`config.mk`:
```
export PLATFORM = asap7
export DESIGN_NAME = legv8_single_cycle_cpu
export DESIGN_NICKNAME = d
export VERILOG_FILES = /design/src/rtl/legv8_pkg.sv /design/src/rtl/legv8_single_cycle_cpu_dmem.sv /design/src/rtl/legv8_single_cycle_cpu.sv
export SDC_FILE = /design/constraint.sdc
export NUM_CORES = 1
export LEC_CHECK = 0
export BUFFER_PORTS_ARGS = -buffer_cell BUFx2_ASAP7_75t_R
export CAP_MARGIN = 20
export CORE_MARGIN = 1
export CORE_UTILIZATION = 50
export CORNER = WC
export CTS_BUF_LIST = BUFx16f_ASAP7_75t_R
export DETAILED_ROUTE_END_ITERATION = 16
export GPL_TIMING_DRIVEN = 0
export PLACE_DENSITY = 0.85
export SYNTH_ARGS = -nofsm -noshare
export SYNTH_HDL_FRONTEND = slang
export SYNTH_SLANG_ARGS = --single-unit
```
`constraint.sdc`:
```
# times in ps, capacitances in fF
create_clock -name clk -period 840 [get_ports clk]
set_input_delay 0 -clock clk [delete_from_list [all_inputs] [get_ports clk]]
set_output_delay 0 -clock clk [all_outputs]
set_load 2 [all_outputs]
```
`src/rtl/legv8_pkg.sv`:
```
// Shared LEGv8 subset definitions: opcode values, instruction field positions and the ALU.
// The optional CBNZ opcode is enabled by defining LEGV8_CBNZ_EN.
package legv8_pkg;

    localparam int XLEN = 64;

    localparam logic [10:0] OP_ADD  = 11'h458;
    localparam logic [10:0] OP_SUB  = 11'h658;
    localparam logic [10:0] OP_AND  = 11'h450;
    localparam logic [10:0] OP_ORR  = 11'h550;
    localparam logic [10:0] OP_LDUR = 11'h7C2;
    localparam logic [10:0] OP_STUR = 11'h7C0;
    localparam logic [9:0]  OP_ADDI = 10'h244;
    localparam logic [9:0]  OP_SUBI = 10'h344;
    localparam logic [7:0]  OP_CBZ  = 8'hB4;
    localparam logic [7:0]  OP_CBNZ = 8'hB5;
    localparam logic [5:0]  OP_B    = 6'h05;

    localparam int RD_LSB    = 0;
    localparam int RN_LSB    = 5;
    localparam int RM_LSB    = 16;
    localparam int IMM12_LSB = 10;
    localparam int ADDR9_LSB = 12;
    localparam int IMM19_LSB = 5;
    localparam int IMM26_LSB = 0;

    typedef enum logic [2:0] {
        ALU_ADD,
        ALU_SUB,
        ALU_AND,
        ALU_ORR,
        ALU_PASSB
    } alu_op_e;

    function automatic logic [XLEN-1:0] alu_eval(input alu_op_e op,
                                                 input logic [XLEN-1:0] a,
                                                 input logic [XLEN-1:0] b);
        logic [XLEN-1:0] r;
        case (op)
            ALU_ADD:   r = a + b;
            ALU_SUB:   r = a - b;
            ALU_AND:   r = a & b;
            ALU_ORR:   r = a | b;
            ALU_PASSB: r = b;
            default:   r = '0;
        endcase
        return r;
    endfunction

endpackage

```
`src/rtl/legv8_single_cycle_cpu_dmem.sv`:
```
// Data memory: doubleword array with combinational read and clocked write.
// Byte address; the low 3 bits are ignored and the index wraps modulo DEPTH.
module legv8_dmem
    import legv8_pkg::*;
#(
    parameter int    DEPTH     = 32,
    parameter string INIT_FILE = ""
) (
    input  logic            clk,
    input  logic            we,
    input  logic [XLEN-1:0] addr,
    input  logic [XLEN-1:0] wdata,
    output logic [XLEN-1:0] rdata
);

    localparam int AW = (DEPTH > 1) ? $clog2(DEPTH) : 1;

    logic [XLEN-1:0] mem_q [DEPTH];
    logic [AW-1:0]   idx;

    assign idx   = AW'((addr >> 3) % 64'(DEPTH));
    assign rdata = mem_q[idx];

    // Power-up image only; reset deliberately leaves memory contents alone.
    initial begin
        for (int i = 0; i < DEPTH; i++) mem_q[i] = '0;
    end

    always_ff @(posedge clk) begin
        if (we) mem_q[idx] <= wdata;
    end

endmodule

```
`src/rtl/legv8_single_cycle_cpu.sv`:
```
// Single-cycle LEGv8 subset CPU: ROM fetch, register file, decode, ALU, next-pc and data memory.
// Define LEGV8_CBNZ_EN to decode CBNZ (0xB5); otherwise that opcode executes as a NOP.
module legv8_single_cycle_cpu
    import legv8_pkg::*;
#(
    parameter int    IMEM_DEPTH = 64,
    parameter int    DMEM_DEPTH = 32,
    parameter string IMEM_FILE  = "imem.mem",
    parameter string DMEM_FILE  = ""
) (
    input  logic        clk,
    input  logic        rst_n,
    output logic [10:0] tempInstruction,
    output logic [63:0] ALU_result,
    output logic [63:0] data_mem_out,
    output logic [63:0] pc
);

    localparam int IW = (IMEM_DEPTH > 1) ? $clog2(IMEM_DEPTH) : 1;

    logic [31:0] rom [IMEM_DEPTH];

    initial begin
        for (int i = 0; i < IMEM_DEPTH; i++) rom[i] = '0;
    end

    logic [XLEN-1:0] pc_q, pc_d;
    logic [XLEN-1:0] regs_q [31];
    logic [XLEN-1:0] regs_d [31];

    logic [IW-1:0]   rom_idx;
    logic [31:0]     instr;
    logic [4:0]      rd_a, rn_a, rm_a;
    logic [XLEN-1:0] rn_val, rm_val, rt_val;
    logic [XLEN-1:0] alu_a, alu_b, br_off, wb_data;
    alu_op_e         alu_op;
    logic            reg_we, mem_we, mem_to_reg, br_taken;

    assign rom_idx = IW'((pc_q >> 2) % 64'(IMEM_DEPTH));
    assign instr   = rom[rom_idx];
    assign rd_a    = instr[RD_LSB +: 5];
    assign rn_a    = instr[RN_LSB +: 5];
    assign rm_a    = instr[RM_LSB +: 5];

    // X31 is the zero register; the array only holds X0..X30.
    assign rn_val = (rn_a == 5'd31) ? '0 : regs_q[rn_a];
    assign rm_val = (rm_a == 5'd31) ? '0 : regs_q[rm_a];
    assign rt_val = (rd_a == 5'd31) ? '0 : regs_q[rd_a];

    always_comb begin
        alu_op     = ALU_ADD;
        alu_a      = '0;
        alu_b      = '0;
        reg_we     = 1'b0;
        mem_we     = 1'b0;
        mem_to_reg = 1'b0;
        br_taken   = 1'b0;
        br_off     = '0;
        case (instr[31:21])
            OP_ADD, OP_SUB, OP_AND, OP_ORR: begin
                alu_a  = rn_val;
                alu_b  = rm_val;
                reg_we = 1'b1;
                case (instr[31:21])
                    OP_SUB:  alu_op = ALU_SUB;
                    OP_AND:  alu_op = ALU_AND;
                    OP_ORR:  alu_op = ALU_ORR;
                    default: alu_op = ALU_ADD;
                endcase
            end
            OP_LDUR, OP_STUR: begin
                alu_a = rn_val;
                alu_b = {{(XLEN-9){instr[ADDR9_LSB+8]}}, instr[ADDR9_LSB +: 9]};
                if (instr[31:21] == OP_LDUR) begin
                    reg_we     = 1'b1;
                    mem_to_reg = 1'b1;
                end else begin
                    mem_we = 1'b1;
                end
            end
            default: begin
                // Shorter opcodes are matched only after every 11-bit opcode missed.
                if (instr[31:22] == OP_ADDI || instr[31:22] == OP_SUBI) begin
                    alu_op = (instr[31:22] == OP_SUBI) ? ALU_SUB : ALU_ADD;
                    alu_a  = rn_val;
                    alu_b  = {{(XLEN-12){1'b0}}, instr[IMM12_LSB +: 12]};
                    reg_we = 1'b1;
                end else if (instr[31:24] == OP_CBZ) begin
                    alu_op   = ALU_PASSB;
                    alu_b    = rt_val;
                    br_taken = (rt_val == '0);
                    br_off   = {{(XLEN-19){instr[IMM19_LSB+18]}}, instr[IMM19_LSB +: 19]};
                end
`ifdef LEGV8_CBNZ_EN
                else if (instr[31:24] == OP_CBNZ) begin
                    alu_op   = ALU_PASSB;
                    alu_b    = rt_val;
                    br_taken = (rt_val != '0);
                    br_off   = {{(XLEN-19){instr[IMM19_LSB+18]}}, instr[IMM19_LSB +: 19]};
                end
`endif
                else if (instr[31:26] == OP_B) begin
                    br_taken = 1'b1;
                    br_off   = {{(XLEN-26){instr[IMM26_LSB+25]}}, instr[IMM26_LSB +: 26]};
                end
            end
        endcase
    end

    assign ALU_result = alu_eval(alu_op, alu_a, alu_b);
    assign wb_data    = mem_to_reg ? data_mem_out : ALU_result;

    always_comb begin
        regs_d = regs_q;
        if (reg_we && rd_a != 5'd31) regs_d[rd_a] = wb_data;
        pc_d = br_taken ? pc_q + (br_off << 2) : pc_q + 64'd4;
    end

    // Stores are blocked while reset is held so the frozen fetch of word 0 cannot write memory.
    legv8_dmem #(
        .DEPTH     (DMEM_DEPTH),
        .INIT_FILE (DMEM_FILE)
    ) u_dmem (
        .clk   (clk),
        .we    (mem_we & rst_n),
        .addr  (ALU_result),
        .wdata (rt_val),
        .rdata (data_mem_out)
    );

    always_ff @(posedge clk or negedge rst_n) begin
        if (!rst_n) begin
            pc_q <= '0;
            for (int i = 0; i < 31; i++) regs_q[i] <= '0;
        end else begin
            pc_q   <= pc_d;
            regs_q <= regs_d;
        end
    end

    assign tempInstruction = instr[31:21];
    assign pc              = pc_q;

endmodule

```
## Word-level counts from Yosys, hierarchy flattened

Memory sizes are Yosys's and may differ from the RTL's.
Index checks and enable logic that the tools add are counted.

- Add/sub/neg operators: 4
- Reduce and logical (&&, ||, !) cells: 8
- Magnitude comparators: 4
- Bitwise logic cells: 6
- Muxes and demuxes: 44
- Equal/unequal tests: 18

Operators by type and width:

| operator | count |
|---|---|
| $bwmux 1984 | 1 |
| $mux 64 | 16 |
| $bmux 64 s5 | 3 |
| $demux 64 s5 | 1 |
| $pmux 64 s5 | 1 |
| $mux 62 | 4 |
| $add 64x64->64 | 2 |
| $pmux 64 s2 | 1 |
| $eq 11x11->1 const AB | 6 |
| $add 64x3->64 const B | 1 |
| $and 64x64->64 | 1 |
| $logic_not 64->1 | 1 |
| $or 64x64->64 | 1 |
| $sub 64x64->64 | 1 |
| $eq 10x10->1 const AB | 2 |
| $ge 6x6->1 const B | 3 |
| $not 5->6 const A | 3 |
| $eq 5x5->1 const AB | 3 |
| $mux 1 | 12 |
| $eq 8x8->1 const AB | 1 |
| $eq 3x2->1 const B | 2 |
| $eq 6x3->1 const AB | 1 |
| $lt 6x1->1 const B | 1 |
| $mux 3 | 2 |
| other kinds (13) | 14 |

- Logic and storage cells: 117
- Input bits: 2
- Bits in registers: 2,048
- RAM bits: 2,048
- Output and inout port bits: 203
- Memories: 1

Memory list:

| name | depth | bits a word | read ports | clocked after memory_dff | write ports | line | source |
|---|---|---|---|---|---|---|---|
| u_dmem.mem_q | 32 | 64 | 1 | 0 | 1 | legv8_single_cycle_cpu_dmem.sv:18 | `logic [XLEN-1:0] mem_q [DEPTH];` |

## Longest topological paths before layout

Gate-level depths: netlist of the first run.
An unclocked memory read counts as a cell.

- Word-level depth: 13
- Depth in mapped cells: 7
- Mapped depth without buffers: 5

## Hierarchy

A second synthesis of the first run with hierarchy kept.

- Cell total of the unflattened synthesis: 10,934
- Area total of the unflattened synthesis: 1,375.623 um^2

By module, submodules not included:

| module | instances | area each (um^2) | cells each | seq. area each (um^2) |
|---|---|---|---|---|
| legv8_dmem | 1 | 1,324.797 | 10,566 | 597.197 |
| legv8_single_cycle_cpu | 1 | 50.826 | 368 | 23.503 |

## Worst setup path before layout of the first run

Ideal clock, no wire load.

- Path kind: reg2reg
- Start point: register pc_q[34] (netlist: pc[34])
- End point: register pc_q[61] (netlist: pc[61])
- Data required time: 801.9 ps
- Setup slack: 323.7 ps
- Setup time: 38.1 ps
- Stages on the path, launching flop included: 6
- Data arrival time: 478.2 ps
- Cell sequence: DFFASRHQNx1 -> OR4x2 -> OR5x1 -> OR5x1 -> OR4x1 -> XNOR2x1

- Cells in the longest elaborated chain, start to end: 2

RTL lines:

| item | line | source |
|---|---|---|
| start: declaration | legv8_single_cycle_cpu.sv:27 | `logic [XLEN-1:0] pc_q, pc_d;` |
| start signal: assignment | legv8_single_cycle_cpu.sv:136 | `pc_q <= pc_d;` |
| $add 64x3->64 or $add 64x64->64 (tied branches) | legv8_single_cycle_cpu.sv:116 | `pc_d = br_taken ? pc_q + (br_off << 2) : pc_q + 64'd4;` |
| $mux 64 (*) | legv8_single_cycle_cpu.sv:116 |  |
| named net pc_d[61] | legv8_single_cycle_cpu.sv:27 |  |

Mark *: on every way through the listed nets, which the timed path passes. The rest lies on a longest branch.
A chain may end at the register's enable or synchronous reset.

## Worst setup path after layout of the first run

- Start point: register pc_q[2] (netlist: pc[2])
- End point: register pc_q[28] (netlist: pc[28])

Same word-level chain as after synthesis.

==> results.md, run 1 <==
* Switching Fraction at 0.285
* Commonest cells after routing, fill and taps aside: BUFx2, TIELOx1, INVx1
* CTS buffer count at 9
* Port Buf Inserts at 63
* Slowest cell on the critical path: DFFASRHQNx1
* Relative slew slack at 0.704
* VDD IR-drop max at 0.00164 V
* Syn Inst Count at 434
* Design area at 75.4 sq um
* Maximum clock insertion buffer count at 2
* Antenna-violating nets left at 0
* # Max-Cap Violations at 0
* Nets at 717
* Vias in the first global route at 3802
* TNS Setup at 0 ps
* Num ports at 205
* Antenna Cells at 0
* Status: complete, no violations
* Yosys warning total at 1
* Core Footprint at 107 sq um
* Post-CTS setup buffers at 0
* Clock power frac at 0.601
* #FFs+latches synth at 62
* Worst path bufs/invs at 2
* CP Class: reg2reg
* Top cell family by delay on the critical path: simple AND/OR/NAND/NOR gates
* Critical path peak fanout at 10
* RePlAce Congestion at 0.563
* DR vias at 3983
* Most common cell on crit path: OR3x1
* RSZ-0062 raised after global routing: false
* CTS tree: built
* Die height at 12.5 um
* Final setup viols at 0
* Max FFs per register at 62
* Clock network latency to the later pin of the worst-skew pair at 66 ps
* Largest stage delay on the critical path at 114 ps
* Full die area at 157 sq um
* P_int at 105 uW
* Global route total overflow at 0
* Worst Setup End Kind: register
* Slew Viols, Final at 0
* Hpwl dp at 943 um
* Sequential share of the synthesized area at 0.423
* Mapped Area at 55.5 sq um
* Area of placed instances at 71.8 sq um
* Num rows at 38
* Total net switching power at 42.3 uW
* Initial Utilization at 0.517
* Gate power share at 0.140
* Class of the most critical hold timing path: in2async
* Setup WS post-layout at 280 ps
* Drt initial violations at 74
* Final Skew at 7.39 ps
* Syn Area/Cell at 0.128 sq um
* Commonest non-fill, non-tap cell in the layout: BUFx2
* Actual slew at the worst max-slew pin at 94.8 ps
* DRC violations left at 0
* CP Cell Sequence: OR5x1 -> OR3x1 -> BUFx3 -> OR3x1 -> BUFx3 -> OR3x1 -> XNOR2x2
* First-pass GRT wire length at 1.73 mm
* Startpoint types: register
* Critical path arrival at 588 ps
* Die width at 12.5 um
* Power Dens Cells at 1970 nW/um^2
* Root Driver: BUFx16f
* Fin. Hold Viols at 0
* Area Overhead vs Synth at 35.7%
* Sequential share of power at 0.259
* Clock sinks at 62
* Total GRT Usage at 0.0861
* TritonRoute pass-1 iters at 3
* Max Freq at 1.79 GHz
* Worst endpoint required time at 868 ps
* Largest net degree at the start of global routing at 31
* Post-CTS sizing at 0
* Share of layout cells above drive strength 1 at 0.404
* Pre-CTS setup slack at 289 ps
* Worst-path clk slew at 15 ps
* Final min period at 560 ps
* Final WL at 1.13 mm
* Leakage at 1.04 uW
* Final Cycle Share at 0.666
* Wire per inst at 1.42 um
* Vias/cell at 5.00
* H-tree level count at 3
* Synth cell types at 22
* Hold slack at 20.8 ps
[layer usage]
layer	global-route usage	wire [um]
M6	0	0
M7	0	0
M3	0.182	558
M4	0.0531	158
M2	0.150	310
M5	0.0393	103
[layout make-up]
| class | count | area (sq um) |
|---|---|---|
| clock buffer | 9 | 2.89 |
| timing repair buffer | 69 | 5.54 |
| tap | 76 | 2.22 |
| fill | 600 | 32.1 |
| tie | 203 | 8.88 |
| inverter | 63 | 2.76 |
| sequential | 62 | 23.5 |
| multi-input combinational | 160 | 18.3 |
| clock inverter | 7 | 0.408 |
| buffer | 147 | 10.8 |
[power groups by stage]
stage          Sequential (uW)  Clock (uW)  Combinational, uW
3_3_place_gp              39.0           0               18.8
4_1_cts                   38.4        90.1               19.9
2_1_floorplan             39.0           0               17.4
3_5_place_dp              39.0           0               19.7
5_1_grt                   38.3        92.5               22.1
6_report                  38.4        89.2               20.8
[worst reg2reg max path, delay by kind of cell (launching register included)]
family | cells | stage delay, ps
buf+inv | 2 | 88
xor+xnor | 1 | 47
simple gates | 4 | 275
flops | 1 | 114
[what timing repair did]
action / CTS / global route
hold buffers: 4 / 0
setup endpoints to repair: 0 / 0
hold endpoints to repair: 32 / 0
[cell families after synthesis]
| kind of cell | count (synthesis) | share of synthesized area |
|---|---|---|
| simple gates | 98 | 0.169 |
| other cells | 2 | 0.00158 |
| flops | 62 | 0.423 |
| buf+inv | 210 | 0.245 |
| xor+xnor | 39 | 0.115 |
| compound gates | 23 | 0.0465 |
[synthesized netlist by cell type (all sizes together)]
cell       count  area [sq um]
AO21           1        0.0875
OR5           10          1.17
OR4           23          2.39
TIEHI          1        0.0437
OAI21         10          1.17
OR3           33          2.89
INV           63          2.76
NOR2           8         0.700
XOR2           1         0.160
AOI21          7         0.816
OA21           5         0.510
XNOR2         38          6.21
AND2          10         0.875
DFFASRHQN     62          23.5
OR2           12          1.05
TIELO          1        0.0437
BUF          147          10.8
NOR3           2         0.321
[metrics by stage]
stage / total power, uW / utilization / cells
2_1_floorplan: 56.4 / - / 635
3_3_place_gp: 57.8 / 0.662 / 774
3_5_place_dp: 58.7 / 0.668 / 776
4_1_cts: 148 / 0.701 / 796
5_1_grt: 153 / 0.701 / 796
6_report: 148 / 0.701 / 796
[path summary, 6_finish.rpt]
path | startpoint | slack [ps] | cells past startpoint | end
worst min register to register | pc[54]$_DFF_PN0_ | 90 | 1 | pc[54]$_DFF_PN0_
max in group asynchronous | rst_n | 696 | 7 | pc[58]$_DFF_PN0_
min in group clk | pc[54]$_DFF_PN0_ | 90 | 1 | pc[54]$_DFF_PN0_
worst min-delay path | rst_n | 21 | 5 | pc[3]$_DFF_PN0_
worst max register to register | pc[2]$_DFF_PN0_ | 280 | 7 | pc[28]$_DFF_PN0_
worst max-delay path | pc[2]$_DFF_PN0_ | 280 | 7 | pc[28]$_DFF_PN0_
Power figures use the tool's default switching activity.
==> run 2: changes to the inputs <==
ABC_AREA = 1   (was default)
PLACE_DENSITY = 0.81   (was 0.85)
clock period = 550 ps   (was 840 ps; I/O delays follow)
==> run 2 against run 1 <==
Net effect:
- area after synthesis rose by 34%
- combinational power is 50% higher
- wire length grew 37%
- core utilization decreased by 4.6 points
- worst setup slack got worse by 170 ps
- sequential power is 52% higher
- clock-buffer cell count unchanged
- via count grew 32%
- fmax grew 28%
- largest cell class is now multi-input gates
==> results.md, run 2 <==
* CTS tree: built
* Commonest cells after routing, fill and taps aside: BUFx2, TIELOx1, NOR2x1
* Hpwl dp at 1.34 mm
* Class of the most critical hold timing path: in2async
* Design area at 94.6 sq um
* Port Buf Inserts at 63
* Power Dens Cells at 2400 nW/um^2
* Max FFs per register at 62
* Synth top area share at 0.316
* Num rows at 44
* Die height at 14.2 um
* Full die area at 202 sq um
* # Max-Cap Violations at 0
* Initial Utilization at 0.516
* Synth cell types at 19
* Wire per inst at 1.52 um
* Num ports at 205
* VDD IR-drop max at 0.00133 V
* Status: complete, no violations
* Antenna Cells at 0
* TNS Setup at 0 ps
* CP Class: reg2reg
* Leakage at 1.16 uW
* Ys flop type: DFFASRHQNx1
* Nets at 926
* Core Footprint at 144 sq um
* TritonRoute pass-1 iters at 3
* Final WL at 1.55 mm
* Area of placed instances at 91.1 sq um
* Syn Area/Cell at 0.116 sq um
* Root Driver: BUFx16f
* Slew Viols, Final at 0
* Max Freq at 2.29 GHz
* Fin. Hold Viols at 0
* Most frequent cell after synthesis: BUFx2
* Mapped Area at 74.5 sq um
* DRC violations left at 0
* Global route total overflow at 0
* Syn Inst Count at 644
* Startpoint types: register
* Maximum clock insertion buffer count at 2
* Die width at 14.2 um
* DR vias at 5243
* Final setup viols at 0
* Vias in the first global route at 4869
* Commonest cells post-synth: BUFx2, NOR2x1, NAND2x1, INVx1, DFFASRHQNx1
* Sequential share of the synthesized area at 0.316
* Worst-path clk slew at 14 ps
* Worst endpoint required time at 582 ps
* Drt initial violations at 57
* Worst Setup End Kind: register
* RePlAce Congestion at 0.581
* Antenna-violating nets left at 0
* #FFs+latches synth at 62
* Top post-synthesis cells by area: DFFASRHQNx1, NOR2x1, BUFx2
* First-pass GRT wire length at 2.35 mm
* Yosys warning total at 1
* Final Skew at 4.49 ps
* Area Overhead vs Synth at 27.0%
* Commonest non-fill, non-tap cell in the layout: BUFx2
* Critical path arrival at 468 ps
* H-tree level count at 3
* Critical path peak fanout at 6
* Hold slack at 1.72 ps
* Post-CTS setup buffers at 0
* Vias/cell at 5.16
* Final Cycle Share at 0.794
* Relative slew slack at 0.677
* Actual slew at the worst max-slew pin at 103 ps
* Clock sinks at 62
* Largest area contributor in the netlist: DFFASRHQNx1
* Final min period at 436 ps
* CTS buffer count at 9
* Largest net degree at the start of global routing at 26
* Share of layout cells above drive strength 1 at 0.342
* RSZ-0062 raised after global routing: false
* Asr flop ratio synth at 1.00
* Post-layout util at 0.655
* Total GRT Usage at 0.0950
* Clock network latency to the later pin of the worst-skew pair at 66 ps
run 2: cell types whose count changed after synthesis, sizes merged, moves of 13 or more:
cell	delta
AND2	+19
AOI21	+17
INV	+13
NAND2	+101
NOR2	+151
OR3	-33
OR4	-23
XNOR2	-38
XOR2	+32
run 2: cell families after synthesis:
logic type                Yosys count  synth area share
AOI/OAI and AO/OA                  28            0.0439
xor gates and xnor gates           33            0.0711
buffers and inverters             217             0.183
DFF                                62             0.316
other                               2           0.00117
and+or+nand+nor                   302             0.385
run 2: routing by layer:
layer | wire length, um | share of wire | GRT usage
M7 | 0 | 0 | 0
M6 | 0 | 0 | 0
M5 | 100 | 0.065 | 0.0374
M4 | 176 | 0.11 | 0.0417
M3 | 751 | 0.49 | 0.192
M2 | 518 | 0.33 | 0.193
run 2: power by group:
group / switching (uW) / internal (uW)
combinational: 18.5 / 11.8
sequential: 0 / 58.4
clock: 47.6 / 90.1
run 2: worst max-delay path, cell delays in order, from the launching register on:
cell         delay [ps]
DFFASRHQNx1         111
NOR2x2               47
NAND2x2              39
NOR2x2               42
NAND2x2              50
NOR2x1               45
AND2x2               50
NOR2x2               15
run 2: through the flow:
stage / total power [uW] / setup slack (ps) / instances
final: 227 / 114 / 1017
after floorplan: 85.9 / 155 / 845
after global placement: 88.1 / 120 / 996
after CTS: 228 / 114 / 1017
after global routing: 235 / 100 / 1017
after detailed placement: 89.3 / 117 / 998
run 2: final timing paths:
kind,from,depth (start not counted),to,slack [ps]
max,pc[2]$_DFF_PN0_,7,pc[50]$_DFF_PN0_,114
min,rst_n,4,pc[42]$_DFF_PN0_,2
max reg2reg,pc[2]$_DFF_PN0_,7,pc[50]$_DFF_PN0_,114
min reg2reg,pc[2]$_DFF_PN0_,0,pc[2]$_DFF_PN0_,95
max in group asynchronous,rst_n,5,pc[14]$_DFF_PN0_,480
min in group clk,pc[2]$_DFF_PN0_,0,pc[2]$_DFF_PN0_,95
run 2: area by class of cell:
class,instances,area (sq um)
buffer,141,10.3
clock buffer,9,2.89
clock inverter,7,0.423
fill,882,49.7
inverter,76,3.35
multi-input combinational,363,37.2
sequential,62,23.5
tap,88,2.57
tie,203,8.88
timing repair buffer,68,5.47
run 2: repair_timing:
action,in CTS,in global routing
hold buffers,3,0
hold endpoints to repair,37,0
gates resized for setup,0,0
==> run 3: changes to the inputs <==
clock period = 440 ps   (was 550 ps; I/O delays follow)
==> run 3 against run 2 <==
Net effect:
- hold slack gained 0.23 ps
- total power grew 25%
- worst setup slack lost 100 ps
- first-iteration DRC count grew 23%
- critical path depth is the same
- combinational power grew 24%
- cell area grew 0.31%
- fmax grew 2.0%
- non-clock buffer count grew 4
- die area is the same
- clock skew is essentially flat
- cell count grew 0.39%
- critical endpoint is now pc[58]$_DFF_PN0_
==> results.md, run 3 (synthesis gave the netlist of run 2 again) <==
* Switching Fraction at 0.291
* Hpwl dp at 1.34 mm
* DRC violations left at 0
* Fillers at 882
* M4 WL at 174 um
* Core Footprint at 144 sq um
* Startpoint types: register
* Footprint of the multi-input gates at 37.2 sq um
* Full die area at 202 sq um
* Reg2Reg Depth at 7
* Vias/cell at 5.18
* Die width at 14.2 um
* Worst endpoint required time at 471 ps
* Leakage at 1.17 uW
* Post-CTS sizing at 0
* Sequential share of power at 0.257
* Final min period at 428 ps
* Drt initial violations at 70
* Antenna Cells at 0
* R2r setup slk at 12 ps
* Status: complete, no violations
* Slew Viols, Final at 0
* Worst R2R End: pc[58]$_DFF_PN0_
* Class of the most critical hold timing path: in2async
* Worst-path clk slew at 14 ps
* Wire per inst at 1.52 um
* Num rows at 44
* Clock sinks at 62
* Root Driver: BUFx16f
* Vias in the first global route at 4869
* M2 wire length at 523 um
* Final setup viols at 0
* # Max-Cap Violations at 0
* Die height at 14.2 um
* Final Cycle Share at 0.973
* Actual slew at the worst max-slew pin at 103 ps
* Maximum clock insertion buffer count at 2
* CTS tree: built
* DR vias at 5286
* Max Freq at 2.34 GHz
* Final Skew at 4.48 ps
* RePlAce Congestion at 0.581
* Commonest cells after routing, fill and taps aside: BUFx2, TIELOx1, NOR2x1
* TritonRoute pass-1 iters at 3
* VDD IR-drop max at 0.00167 V
* Clock power frac at 0.606
* Commonest non-fill, non-tap cell in the layout: BUFx2
* Relative slew slack at 0.677
* Total GRT Usage at 0.0950
* Clock network latency to the later pin of the worst-skew pair at 65 ps
* Num ports at 205
* Critical path arrival at 459 ps
* Total net switching power at 82.5 uW
* Share of layout cells above drive strength 1 at 0.345
* Max FFs per register at 62
* CP Class: reg2reg
* H-tree level count at 3
* M3 WL at 756 um
* Port Buf Inserts at 63
* Initial Utilization at 0.516
* Final WL at 1.56 mm
* Largest net degree at the start of global routing at 26
* Fin. Hold Viols at 0
* Antenna-violating nets left at 0
* Critical path peak fanout at 5
* Nets at 930
* Worst r2r src: pc[3]$_DFF_PN0_
* First-pass GRT wire length at 2.35 mm
* Post-Layout Cell Count at 1021
* Placed cells at 998
* Power Dens Cells at 2990 nW/um^2
* Register Area at 23.5 sq um
* Global route total overflow at 0
* Total power draw at 284 uW
* Area Overhead vs Synth at 27.4%
* Worst Setup End Kind: register
* P_int at 200 uW
* Gate power share at 0.137
* CTS buffer count at 9
run 3: changes by cell type in the layout (fill, tap and decap cells not counted):
cell / change
BUFx2: +4
run 3: metal layers:
layer	vias to the layer above	share of wire	GRT usage
M7	-	0	0
M6	0	0	0
M5	0	0.064	0.0374
M4	138	0.11	0.0417
M3	368	0.49	0.192
M2	2657	0.34	0.193
M1	2123	-	-
run 3: stage by stage:
stage               cell area (sq um)  setup slack, ps  setup TNS [ps]  utilization  hold slack (ps)
floorplan                        83.3             45.1               0            -            -28.2
global placement                 90.4             9.60               0        0.626             93.9
detailed placement               91.1             7.28               0        0.631             10.2
CTS                              94.6             3.80               0        0.655            0.700
global route                     94.9            -1.53           -5.11        0.657             5.17
finish                           94.9             12.1               0        0.657             1.95
run 3: power by group through the flow:
stage / Combinational (uW) / Sequential, uW / Clock (uW)
after floorplan: 32.7 / 74.4 / 0
after global placement: 35.4 / 74.4 / 0
after detailed placement: 37.0 / 74.4 / 0
after CTS: 37.3 / 73.1 / 174
after global routing: 41.4 / 73.1 / 179
final: 38.8 / 73.1 / 172
run 3: what timing repair did:
item                                   CTS  global route
setup buffers                            0             4
endpoints found under the hold margin   37             0
hold buffers                             3             0
setup endpoints to repair                0            12
run 3: worst max path at each step:
stage / from / endpoint / slack (ps)
floorplan: pc[2]$_DFF_PN0_ / pc[50]$_DFF_PN0_ / 45
global placement: pc[2]$_DFF_PN0_ / pc[50]$_DFF_PN0_ / 10
detailed placement: pc[2]$_DFF_PN0_ / pc[50]$_DFF_PN0_ / 7
CTS: pc[2]$_DFF_PN0_ / pc[50]$_DFF_PN0_ / 4
global route: pc[3]$_DFF_PN0_ / pc[58]$_DFF_PN0_ / -2
finish: pc[3]$_DFF_PN0_ / pc[58]$_DFF_PN0_ / 12
run 3: cell type report:
| cell class | count | area share |
|---|---|---|
| well taps | 88 | 0.0270 |
| multi-input cells | 363 | 0.392 |
| plain buffers | 141 | 0.108 |
| tie cells | 203 | 0.0936 |
| clock buffers | 9 | 0.0304 |
| flip-flops and latches | 62 | 0.248 |
| inverters | 76 | 0.0353 |
| repair buffers | 72 | 0.0607 |
| clock inverters | 7 | 0.00446 |
run 3: critical path: stages (launching register included):
cell and delay, ps:
DFFASRHQNx1 106, NOR2x2 47, NAND2x2 39, NOR2x1 34, NAND2x1 40, NOR2x1 54
AND2x2 55, NOR2x2 16
